$ cat src/rtl/bin2bcd_pkg.sv
// Shared types and constants for the sequential binary-to-BCD converter.
//   state_e    : converter FSM states
//   BCD_DIGITS : number of packed BCD digits in the result
//   BCD_MAX    : largest value representable in BCD_DIGITS decimal digits
//   BCD_SAT    : saturated result used when overflow handling is built in
package bin2bcd_pkg;

    typedef enum logic [1:0] {
        IDLE  = 2'd0,
        SHIFT = 2'd1,
        DONE  = 2'd2
    } state_e;

    localparam int          BCD_DIGITS = 8;
    localparam logic [31:0] BCD_MAX    = 32'd99_999_999;
    localparam logic [31:0] BCD_SAT    = 32'h9999_9999;

endpackage

$ cat src/rtl/bin2bcd_seq_if.sv
// Handshake/data bundle between a requester and the binary-to-BCD converter.
//   start : request a conversion (requester -> converter)
//   bin   : unsigned binary value, BIN_WIDTH bits (requester -> converter)
//   busy  : converter not idle (converter -> requester)
//   done  : one-cycle result-valid pulse (converter -> requester)
//   bcd   : eight packed BCD digits, units in [3:0] (converter -> requester)
//   ovf   : overflow flag, updates with bcd (converter -> requester)
// Modports: master = requester side, slave = converter side.
interface bin2bcd_seq_if #(
    parameter int BIN_WIDTH = 27
);
    logic                 start;
    logic [BIN_WIDTH-1:0] bin;
    logic                 busy;
    logic                 done;
    logic [31:0]          bcd;
    logic                 ovf;

    modport master (
        output start,
        output bin,
        input  busy,
        input  done,
        input  bcd,
        input  ovf
    );

    modport slave (
        input  start,
        input  bin,
        output busy,
        output done,
        output bcd,
        output ovf
    );
endinterface

$ cat src/rtl/bcd_digit_adj.sv
// Double-dabble digit correction: adds 3 to a BCD digit that is 5 or more,
// so that the following left shift carries correctly into the next digit.
//   d_i : 4-bit digit before correction
//   d_o : 4-bit digit after correction (wraps, no carry out)
module bcd_digit_adj (
    input  logic [3:0] d_i,
    output logic [3:0] d_o
);
    assign d_o = (d_i >= 4'd5) ? (d_i + 4'd3) : d_i;
endmodule

$ cat src/rtl/bin2bcd_seq.sv
// Sequential binary-to-BCD converter (shift-add-3). One bit is consumed per
// cycle, so a conversion takes BIN_WIDTH cycles plus one DONE cycle.
//   clk   : system clock, rising edge
//   rst_n : asynchronous active-low reset
//   bus   : bin2bcd_seq_if slave modport (start/bin in, busy/done/bcd/ovf out)
// Optional macro BIN2BCD_OVF_EN: saturate to 9999_9999 and raise ovf when the
// captured input exceeds 99_999_999 (comparator only when BIN_WIDTH >= 27).
// Without it ovf is tied low and the result is bin mod 10^8.
//
//   state | meaning
//   ------+---------------------------------------------------------------
//   IDLE  | waiting for start; bin captured on the accepting edge
//   SHIFT | one add-3/shift step per cycle, counter runs BIN_WIDTH..1
//   DONE  | done pulse, bcd valid; always returns to IDLE
module bin2bcd_seq
    import bin2bcd_pkg::*;
#(
    parameter int BIN_WIDTH = 27
) (
    input  logic          clk,
    input  logic          rst_n,
    bin2bcd_seq_if.slave  bus
);

    localparam int CW = $clog2(BIN_WIDTH + 1);
    localparam int SW = 4 * BCD_DIGITS;

    state_e               state_q, state_d;
    logic [BIN_WIDTH-1:0] shift_q, shift_d;
    logic [SW-1:0]        scratch_q, scratch_d;
    logic [SW-1:0]        bcd_q, bcd_d;
    logic [CW-1:0]        cnt_q, cnt_d;

    logic [SW-1:0]        adj;
    logic [SW+BIN_WIDTH-1:0] shifted;
    logic                 accept;
    logic                 last_step;
    logic                 sat;

    for (genvar g = 0; g < BCD_DIGITS; g++) begin : g_adj
        bcd_digit_adj u_adj (
            .d_i (scratch_q[4*g +: 4]),
            .d_o (adj[4*g +: 4])
        );
    end

    // The bit leaving digit 7 falls off the top here: result is modulo 10^8.
    assign shifted   = {adj, shift_q} << 1;
    assign accept    = (state_q == IDLE) && bus.start;
    assign last_step = (state_q == SHIFT) && (cnt_q == CW'(1));

`ifdef BIN2BCD_OVF_EN
    logic bin_ovf;
    logic ovf_pend_q, ovf_pend_d;
    logic ovf_q, ovf_d;

    if (BIN_WIDTH >= 27) begin : g_cmp
        logic [31:0] bin_ext;
        assign bin_ext = 32'(bus.bin);
        assign bin_ovf = (bin_ext > BCD_MAX);
    end else begin : g_no_cmp
        assign bin_ovf = 1'b0;
    end

    always_comb begin
        ovf_pend_d = ovf_pend_q;
        ovf_d      = ovf_q;
        if (accept) begin
            ovf_pend_d = bin_ovf;
        end
        if (last_step) begin
            ovf_d = ovf_pend_q;
        end
    end

    always_ff @(posedge clk or negedge rst_n) begin
        if (!rst_n) begin
            ovf_pend_q <= 1'b0;
            ovf_q      <= 1'b0;
        end else begin
            ovf_pend_q <= ovf_pend_d;
            ovf_q      <= ovf_d;
        end
    end

    assign sat     = ovf_pend_q;
    assign bus.ovf = ovf_q;
`else
    assign sat     = 1'b0;
    assign bus.ovf = 1'b0;
`endif

    always_comb begin
        state_d   = state_q;
        shift_d   = shift_q;
        scratch_d = scratch_q;
        cnt_d     = cnt_q;
        bcd_d     = bcd_q;
        case (state_q)
            IDLE: begin
                if (bus.start) begin
                    state_d   = SHIFT;
                    shift_d   = bus.bin;
                    scratch_d = '0;
                    cnt_d     = CW'(BIN_WIDTH);
                end
            end
            SHIFT: begin
                scratch_d = shifted[SW+BIN_WIDTH-1:BIN_WIDTH];
                shift_d   = shifted[BIN_WIDTH-1:0];
                cnt_d     = cnt_q - CW'(1);
                if (last_step) begin
                    state_d = DONE;
                    // Result register takes the post-shift value so bcd
                    // never exposes a partially converted number.
                    bcd_d   = sat ? BCD_SAT : shifted[SW+BIN_WIDTH-1:BIN_WIDTH];
                end
            end
            DONE: begin
                state_d = IDLE;
            end
            default: begin
                state_d = IDLE;
            end
        endcase
    end

    always_ff @(posedge clk or negedge rst_n) begin
        if (!rst_n) begin
            state_q   <= IDLE;
            shift_q   <= '0;
            scratch_q <= '0;
            bcd_q     <= '0;
            cnt_q     <= '0;
        end else begin
            state_q   <= state_d;
            shift_q   <= shift_d;
            scratch_q <= scratch_d;
            bcd_q     <= bcd_d;
            cnt_q     <= cnt_d;
        end
    end

    assign bus.busy = (state_q != IDLE);
    assign bus.done = (state_q == DONE);
    assign bus.bcd  = bcd_q;

endmodule
$ cat src/flat_wrapper.sv
// flat-port wrapper written by rule: the top's interface ports become plain ports
module bin2bcd_seq_flat import bin2bcd_pkg::*;
#(
    parameter int BIN_WIDTH = 27
)
  (clk, rst_n, bus_start, bus_bin, bus_busy, bus_done, bus_bcd, bus_ovf);
  bin2bcd_seq_if #(.BIN_WIDTH(BIN_WIDTH)) bus_i ();
  input  logic clk;
  input  logic rst_n;
  input wire logic [$bits(bus_i.start)-1:0] bus_start;
  input wire logic [$bits(bus_i.bin)-1:0] bus_bin;
  output wire logic [$bits(bus_i.busy)-1:0] bus_busy;
  output wire logic [$bits(bus_i.done)-1:0] bus_done;
  output wire logic [$bits(bus_i.bcd)-1:0] bus_bcd;
  output wire logic [$bits(bus_i.ovf)-1:0] bus_ovf;
  assign bus_i.start = bus_start;
  assign bus_i.bin = bus_bin;
  assign bus_busy = bus_i.busy;
  assign bus_done = bus_i.done;
  assign bus_bcd = bus_i.bcd;
  assign bus_ovf = bus_i.ovf;
  bin2bcd_seq #(.BIN_WIDTH(BIN_WIDTH)) u_core (.clk(clk), .rst_n(rst_n), .bus(bus_i));
endmodule
$ cat config.mk
export PLATFORM = ihp-sg13g2
export DESIGN_NAME = bin2bcd_seq_flat
export DESIGN_NICKNAME = d
export VERILOG_FILES = /design/src/rtl/bin2bcd_pkg.sv /design/src/rtl/bin2bcd_seq_if.sv /design/src/rtl/bcd_digit_adj.sv /design/src/rtl/bin2bcd_seq.sv /design/src/flat_wrapper.sv
export SDC_FILE = /design/constraint.sdc
export NUM_CORES = 1
export LEC_CHECK = 0
export BUFFER_PORTS_ARGS = -buffer_cell sg13g2_buf_1
export CORE_MARGIN = 35
export CORE_UTILIZATION = 50
export CTS_BUF_LIST = sg13g2_buf_16
export CTS_CLUSTER_SIZE = 5
export DETAILED_ROUTE_END_ITERATION = 8
export MAX_ROUTING_LAYER = Metal4
export PLACE_DENSITY = 0.72
export SLEW_MARGIN = 0
export SYNTH_ARGS = -nofsm -noshare
export SYNTH_HDL_FRONTEND = slang
export SYNTH_SLANG_ARGS = --single-unit
$ cat constraint.sdc
create_clock -name clk -period 2.5 [get_ports clk]
set_clock_uncertainty 0.15 [all_clocks]
set_input_delay 0 -clock clk [delete_from_list [all_inputs] [get_ports clk]]
set_output_delay 0 -clock clk [all_outputs]
set_load 0.02 [all_outputs]
==> flow_metrics.tcl, run 1 <==
set metrics [dict create \
    yosysUniqueCellTypes 25 \
    synth_top_area_cell "dfrbpq_1" \
    slew-limit-headroom_pct 84.8 \
    synth_area_um2 8740 \
    min_path_type "in2async" \
    fin_cells 613 \
    critPathLaunchType "flip-flop" \
    grt_pass1_vias 3957 \
    pin_count 65 \
    layout-drive-gt1-share_pct 3.75 \
    post-route-drc-count 0 \
    post_dp_cell_area_um2 9160 \
    synth_seq_cells 98 \
    power_density_nw_per_um2 636 \
    finalSetupViolCount 0 \
    antenna_cells 0 \
    post-cts-setup-buffers 0 \
    synth_common_cells "dfrbpq_1 (98), o21ai_1 (84), mux2_1 (62)" \
    syn_nets 512 \
    crit_type "reg2reg" \
    clock-root-buffer "buf_16" \
    grt_overflow 0 \
    antenna_found_initial 0 \
    finalCritPeriodShare_pct 67.4 \
    fin_area_um2 10500 \
    finalNetCount 631 \
    die_x_um 202 \
    rsz0062_at_grt "false" \
    io_buffers 63 \
    dp.cells 554 \
    cts.repair.resized 0 \
    clkSinkCount 98 \
    cp.required_ps 2430 \
    cts_tree "done" \
    maxSlewViolCount 0 \
    wl_per_cell_um 27.2 \
    clkTransAtPathRegs_ps 30 \
    dr.pass1.iters 4 \
    fanout_violations 1 \
    cts_buffers 17 \
    ctsHoldBuffers 28 \
    clock_path_buffers 2 \
    dr.first_iter.drc_count 191 \
    reg2reg_depth 7 \
    finalHoldViolations 0 \
    yosysSeqAreaShare_pct 55.0 \
    core-area_um2 17000 \
    dr_total_vias 3736 \
    grt_max_degree 17 \
    post-dp-hpwl_mm 12.4 \
    cp-end-kind "flip-flop" \
    finalCriticalPeriod_ps 1680 \
    areaGrowthSynthToFinish_pct 19.8 \
    gp_congestion 0.621 \
    ir_drop_mv 6.93 \
    drv_cap 0 \
    worstMarginPinSlew_ps 381 \
    die_area_um2 40900 \
    avgSynthCellArea_um2 18.1 \
    clock_latency_ps 220 \
    synth_ff_type "dfrbpq_1" \
    violations "max-fanout violations" \
    rows 34 \
    synthesis.instances 482 \
    routed_via_density 6.09 \
    leakagePower_nw 486 \
    synth_most_common_cell "dfrbpq_1" \
    start_util_pct 51.5 \
    nFillCells 818 \
    wl_mm 16.7 \
    yosysTopAreaCellShare_pct 55.0 \
    htreeDepth 4 \
    taps 0 \
    grtUsageTotal_pct 7.61 \
    run_status "finished with violations" \
    cp.arrival_ps 1610 \
    dieHeight_um 202 \
    ys_warn_count 1 \
    cp_max_fo 8 \
    synthTopCellsByArea "dfrbpq_1 (55%), mux2_1 (13%), o21ai_1 (8.7%), nand2_1 (3.7%), nor3_1 (2.5%)" \
    setup_tns_ps 0 \
    grt_pass1_wl_mm 26.6 \
    fmax_mhz 593 \
    ant_nets 0 \
]
[per-stage QoR]
step / utilization [%] / hold slack [ps] / total power, W / worst slack [ps]
global placement: 54.0 / 33.5 / 0.00507 / 901
CTS: 61.7 / 6.97 / 0.00669 / 830
detailed placement: 54.0 / 44.6 / 0.00515 / 837
global route: 61.7 / 35.7 / 0.00700 / 665
finish: 61.7 / 14.1 / 0.00665 / 815
floorplan: - / -53.0 / 0.00468 / 1350
[layout by cell type, fill, tap and decap left out, types with 7 or more instances in the layout]
master / netlist / routed
a22oi_1: 15 / 15
nor2b_1: 11 / 11
buf_16: 0 / 17
buf_1: 26 / 114
nor2_1: 22 / 22
xnor2_1: 7 / 7
nand2_1: 45 / 45
mux2_1: 62 / 62
inv_1: 27 / 41
dlygate4sd3_1: 0 / 28
nor3_1: 24 / 24
a21oi_1: 21 / 21
dfrbpq_1: 98 / 98
nand3_1: 7 / 7
o21ai_1: 84 / 84
[final cells by class]
type | instances | area (um2) | share of cell area, %
Tie cell | 1 | 7.26 | 0.0694
Inverter | 28 | 154 | 1.47
Multi-Input combinational cell | 309 | 3330 | 31.8
Sequential cell | 98 | 4800 | 45.9
Clock inverter | 14 | 76.2 | 0.728
Clock buffer | 17 | 771 | 7.37
Timing Repair Buffer | 146 | 1320 | 12.6
[per-layer routing]
layer | global-route usage, % | routed length (um)
Metal2 | 14.5 | 9630
Metal3 | 8.19 | 6800
Metal4 | 0 | 237
Metal5 | - | 0
[cells by family (layout without fill, tap and decap cells)]
family / count (synthesis) / after routing / share of synthesized area [%]
AO/OA/AOI/OAI: 124 / 124 / 13.3
flip-flops: 98 / 98 / 55.0
multiplexers: 62 / 62 / 12.9
other: 1 / 1 / 0.0831
XOR/XNOR: 7 / 7 / 1.16
AND/OR/NAND/NOR: 116 / 116 / 10.7
buffers and inverters: 74 / 205 / 6.83
[worst paths after layout]
| path | startpoint | to | slack [ps] |
|---|---|---|---|
| worst max register to register | u_core.state_q[0] | u_core.scratch_q[19] | 820 |
| max in group asynchronous | rst_n | u_core.scratch_q[3] | 1470 |
| worst max-delay path | u_core.state_q[0] | u_core.scratch_q[19] | 820 |
| min in group clk | bus_start | u_core.shift_q[7] | 70 |
| worst min register to register | u_core.bus.bcd[5] | u_core.bus.bcd[5] | 130 |
| worst min-delay path | rst_n | u_core.scratch_q[29] | 10 |
[critical path, cell delays in order, from the launching register on]
cell and delay [ps]:
dfrbpq_1 170, buf_1 130, o21ai_1 310, buf_1 250, buf_1 180, buf_1 200
o21ai_1 110, o21ai_1 50
[where the power goes]
part           switching, W  total (W)  internal, W
clock              0.000482    0.00148     0.000998
combinational      0.000986    0.00180     0.000814
sequential         0.000319    0.00337      0.00305
[registers in the layout, indices dropped and copies added (netlist names)]
name,count
u_core.cnt_q,5
u_core.state_q,2
u_core.shift_q,27
u_core.scratch_q,32
u_core.bus.bcd,32
Note: power is estimated with default switching activity, not from simulation.
==> inputs of run 2 (changes only) <==
- clock period: 2.5 -> 1.8 ns (I/O delays scaled with it)
==> run 2 against run 1 <==
Against the previous run:
- the run still ends with max-fanout violations unresolved
- critical endpoint is now u_core.bus.bcd[10]
- count of clock-buffer cells in the layout unchanged
- first-iteration DRC count increased by 6.3%
- critical path type unchanged
- core utilization increased by 0.37 points
- register-to-register slack got worse by 480 ps
- via count increased by 2.0%
- cell count increased by 1.3%
- design area increased by 0.61%
- wire length decreased by 1.6%
==> flow_metrics.tcl, run 2 (same netlist as run 1, synthesis figures left out) <==
set metrics [dict create \
    p_sw_w 0.00245 \
    routed_via_density 6.14 \
    layout_commonest_cell "buf_1" \
    rsz0062_at_grt "false" \
    cts_buffers 17 \
    rows 34 \
    post-route-drc-count 0 \
    layout-drive-gt1-share_pct 3.38 \
    slew-limit-headroom_pct 88.7 \
    crit_type "reg2reg" \
    antenna_cells 0 \
    finalCriticalPeriod_ps 1470 \
    nFillCells 805 \
    worstMarginPinSlew_ps 284 \
    taps 0 \
    grt_pass1_vias 3832 \
    wl_mm 16.4 \
    drv_cap 0 \
    die_area_um2 40900 \
    run_status "finished with violations" \
    die_x_um 202 \
    grtUsageTotal_pct 7.38 \
    antenna_found_initial 0 \
    fin_ws_ps 330 \
    wl_metal3_mm 6.75 \
    clock_latency_ps 210 \
    maxSlewViolCount 0 \
    finalCritPeriodShare_pct 81.7 \
    post-cts-setup-buffers 0 \
    finalSetupViolCount 0 \
    power_density_nw_per_um2 875 \
    grt_max_degree 17 \
    ir_drop_mv 12.8 \
    cp.required_ps 1730 \
    clkTransAtPathRegs_ps 30 \
    cp-end-kind "flip-flop" \
    dr.pass1.iters 4 \
    cts_tree "done" \
    clock-root-buffer "buf_16" \
    pin_count 65 \
    wl_per_cell_um 26.4 \
    dieHeight_um 202 \
    grt_overflow 0 \
    min_path_type "in2reg" \
    critPathLaunchType "flip-flop" \
    clock_power_share_pct 22.2 \
    power_frac_seq_pct 50.8 \
    ant_nets 0 \
    violations "max-fanout violations" \
    drt-metal2-wl_mm 9.26 \
    grt_pass1_wl_mm 25.7 \
    switching_share_pct 26.6 \
    multiInputGateArea_um2 3330 \
    fmax_mhz 680 \
    core-area_um2 17000 \
    htreeDepth 4 \
    fin_cells 621 \
    cp.arrival_ps 1400 \
    finalNetCount 639 \
    pre_cts_ws_ps 346 \
    intPower_w 0.00676 \
    areaGrowthSynthToFinish_pct 20.5 \
    power_frac_comb_pct 26.9 \
    mostFrequentLayoutCells "buf_1 (123), dfrbpq_1 (98), o21ai_1 (84)" \
    cp_max_fo 8 \
    dr.first_iter.drc_count 203 \
    clock_path_buffers 2 \
    finalHoldViolations 0 \
    setup_tns_ps 0 \
    route.metal4.wl_um 375 \
    start_util_pct 51.5 \
    gp_congestion 0.615 \
    clkSinkCount 98 \
    final_util_pct 62.0 \
    io_buffers 63 \
    dp.cells 561 \
    regArea_um2 4800 \
    post-dp-hpwl_mm 12.1 \
    leakagePower_nw 484 \
    fanout_violations 1 \
    dr_total_vias 3812 \
]
[run 2: cell types whose count changed in the layout (fill, tap and decap cells not counted), sizes merged]
cell	change
buf	+7
dlygate4sd3	+1
[run 2: cell type report]
class                   count  share of cell area [%]
clock buffers              17                    7.33
clock inverters            14                   0.724
inverters                  28                    1.47
multi-input cells         309                    31.6
flip-flops and latches     98                    45.6
tie cells                   1                  0.0690
repair buffers            154                    13.2
[run 2: power groups by stage]
stage                     Sequential (W)  Clock [W]  Combinational [W]
after floorplan                  0.00465          0            0.00185
after global placement           0.00467          0            0.00236
after detailed placement         0.00470          0            0.00244
after CTS                        0.00468    0.00208            0.00251
after global routing             0.00476    0.00215            0.00278
final                            0.00468    0.00205            0.00248
[run 2: final timing paths]
| kind | start | end | slack, ps | cells after the start |
|---|---|---|---|---|
| max in group asynchronous | rst_n | u_core.shift_q[6] | 640 | 4 |
| max reg2reg | u_core.state_q[1] | u_core.bus.bcd[10] | 330 | 6 |
| min in group asynchronous | rst_n | u_core.scratch_q[22] | 320 | 2 |
| max | u_core.state_q[1] | u_core.bus.bcd[10] | 330 | 6 |
| min reg2reg | u_core.bus.bcd[7] | u_core.bus.bcd[7] | 130 | 2 |
| min | bus_start | u_core.cnt_q[0] | 110 | 4 |
[run 2: worst max-delay path, stage by stage, from the launching register on]
cell	delay, ps
dfrbpq_1	220
nor2b_2	190
nand4_1	190
buf_1	180
buf_2	150
buf_1	140
o21ai_1	120
[run 2: what timing repair did]
item,4_1_cts,5_1_grt
gates resized for setup,0,0
endpoints found under the hold margin,30,0
hold buffers,29,0
[run 2: routing by layer]
| metal | up-vias | share of wire (%) | global-route usage (%) |
|---|---|---|---|
| Metal5 | - | 0 | - |
| Metal4 | 0 | 2.3 | 0 |
| Metal3 | 66 | 41 | 7.83 |
| Metal2 | 1758 | 57 | 14.2 |
| Metal1 | 1988 | - | - |
[run 2: through the flow]
stage / hold WS [ps] / power [W] / instance area, um2
global route: 122 / 0.00969 / 10500
finish: 106 / 0.00921 / 10500
global placement: 27.8 / 0.00703 / 9200
detailed placement: 30.3 / 0.00714 / 9200
floorplan: -53.0 / 0.00650 / 8740
CTS: 90.4 / 0.00927 / 10500
==> inputs of run 3 (changes only) <==
- PLACE_DENSITY: 0.72 -> 0.75
- clock period: 1.8 -> 1.2 ns (I/O delays scaled with it)
==> run 3 against run 2 <==
Against the previous run:
- the flow still finishes with violations (max-fanout violations)
- global-route usage up 0.30 points
- hold slack worse by 22 ps
- first-iteration DRC count down 6.4%
- largest power group unchanged
- highest routed layer unchanged
==> flow_metrics.tcl, run 3 (same netlist as run 1, synthesis figures left out) <==
set metrics [dict create \
    run_status "finished with violations" \
    violations "max-fanout violations" \
    finalNetCount 661 \
    finalSetupViolCount 0 \
    cp-end-kind "flip-flop" \
    cp.arrival_ps 1100 \
    p_sw_w 0.00378 \
    cp.required_ps 1150 \
    slew-limit-headroom_pct 87.3 \
    leakagePower_nw 465 \
    critPathLaunchType "flip-flop" \
    die_area_um2 40900 \
    grt_overflow 0 \
    fanout_violations 1 \
    post-dp-hpwl_mm 12.7 \
    ant_nets 0 \
    cts_buffers 17 \
    clock-root-buffer "buf_16" \
    taps 0 \
    die_x_um 202 \
    setup_tns_ps 0 \
    drv_cap 0 \
    dr.first_iter.drc_count 190 \
    start_util_pct 51.5 \
    post_dp_cell_area_um2 9530 \
    dr.pass1.iters 4 \
    core-area_um2 17000 \
    htreeDepth 4 \
    clkTransAtPathRegs_ps 30 \
    min_path_type "in2async" \
    fin_ws_ps 41.6 \
    crit_type "reg2reg" \
    post-route-drc-count 0 \
    rsz0062_at_grt "false" \
    dieHeight_um 202 \
    grt_pass1_wl_mm 26.6 \
    intPower_w 0.0104 \
    switching_share_pct 26.7 \
    wl_per_cell_um 26.5 \
    gp_congestion 0.619 \
    pre_cts_ws_ps -147 \
    rows 34 \
    finalHoldViolations 0 \
    grtUsageTotal_pct 7.69 \
    clock_power_share_pct 21.8 \
    dr_total_vias 3899 \
    clock_latency_ps 220 \
    clkSinkCount 98 \
    antenna_cells 0 \
    routed_via_density 6.06 \
    cts_tree "done" \
    worstMarginPinSlew_ps 318 \
    finalCritPeriodShare_pct 96.5 \
    antenna_found_initial 0 \
    maxSlewViolCount 0 \
    grt_max_degree 17 \
    grt_pass1_vias 4008 \
    areaGrowthSynthToFinish_pct 25.4 \
    pin_count 65 \
    nFillCells 788 \
    power_frac_comb_pct 28.3 \
    fmax_mhz 863 \
    fin_area_um2 11000 \
    finalCriticalPeriod_ps 1160 \
    power_density_nw_per_um2 1290 \
    wl_mm 17.0 \
    cp_max_fo 8 \
    layout_commonest_cell "buf_1" \
    mostFrequentLayoutCells "buf_1 (112), dfrbpq_1 (96), o21ai_1 (84)" \
    layout-drive-gt1-share_pct 9.18 \
    io_buffers 63 \
    power_frac_seq_pct 49.9 \
    totalPowerFinal_w 0.0142 \
    ir_drop_mv 10.0 \
    clock_path_buffers 2 \
]
## run 3: changes by cell type in the layout (fill, tap and decap cells not counted), moves of 2 or more
| cell | change |
|---|---|
| buf_1 | -11 |
| buf_2 | +14 |
| buf_4 | +10 |
| dfrbpq_1 | -2 |
| dfrbpq_2 | +2 |
| buf_8 | +10 |
## run 3: path summary, 6_finish.rpt
| kind | start | to | slack (ps) | cells after the start |
|---|---|---|---|---|
| max | u_core.state_q[0] | u_core.bus.bcd[31] | 40 | 6 |
| min | rst_n | u_core.scratch_q[16] | 80 | 1 |
| max reg2reg | u_core.state_q[0] | u_core.bus.bcd[31] | 40 | 6 |
| min reg2reg | u_core.bus.bcd[9] | u_core.bus.bcd[9] | 130 | 2 |
| max in group asynchronous | rst_n | u_core.bus.bcd[14] | 440 | 3 |
| min in group clk | bus_start | u_core.shift_q[0] | 90 | 5 |
## run 3: worst max-delay path, cell delays in order, from the launching register on
cell	delay, ps
dfrbpq_2	200
nor2b_2	140
nand4_1	110
buf_4	130
buf_1	90
inv_2	60
mux2_1	170
## run 3: area by class of cell
type | instances | area, um2 | area share [%]
inverters | 28 | 154 | 1.41
multi-input cells | 309 | 3340 | 30.5
clock inverters | 14 | 76.2 | 0.696
clock buffers | 17 | 771 | 7.04
tie cells | 1 | 7.26 | 0.0663
repair buffers | 176 | 1800 | 16.4
flip-flops and latches | 98 | 4800 | 43.9
## run 3: layer usage
| metal | up-vias | global-route usage [%] | routed length, um |
|---|---|---|---|
| Metal1 | 2037 | - | - |
| Metal2 | 1792 | 14.7 | 9770 |
| Metal3 | 70 | 7.81 | 6800 |
| Metal4 | 0 | 0.544 | 469 |
| Metal5 | - | - | 0 |
## run 3: power by group through the flow
| stage | combinational, W | clock (W) | sequential (W) |
|---|---|---|---|
| after floorplan | 0.00278 | 0 | 0.00697 |
| after global placement | 0.00372 | 0 | 0.00702 |
| after detailed placement | 0.00386 | 0 | 0.00709 |
| after CTS | 0.00399 | 0.00312 | 0.00707 |
| after global routing | 0.00444 | 0.00324 | 0.00719 |
| final | 0.00402 | 0.00309 | 0.00707 |
## run 3: through the flow
step	hold WS, ps	instances	util, %
2_1_floorplan	-53.0	482	-
5_1_grt	107	643	64.6
4_1_cts	22.4	640	64.1
3_5_place_dp	19.2	581	56.2
6_report	83.4	643	64.6
3_3_place_gp	20.8	580	56.1
## run 3: what timing repair did
action                                 4_1_cts  5_1_grt
setup buffers                                0        3
resized for setup                           11       13
hold buffers                                28        0
pin swaps                                    0        5
endpoints found under the hold margin       27        0
setup endpoints to repair                   25       36
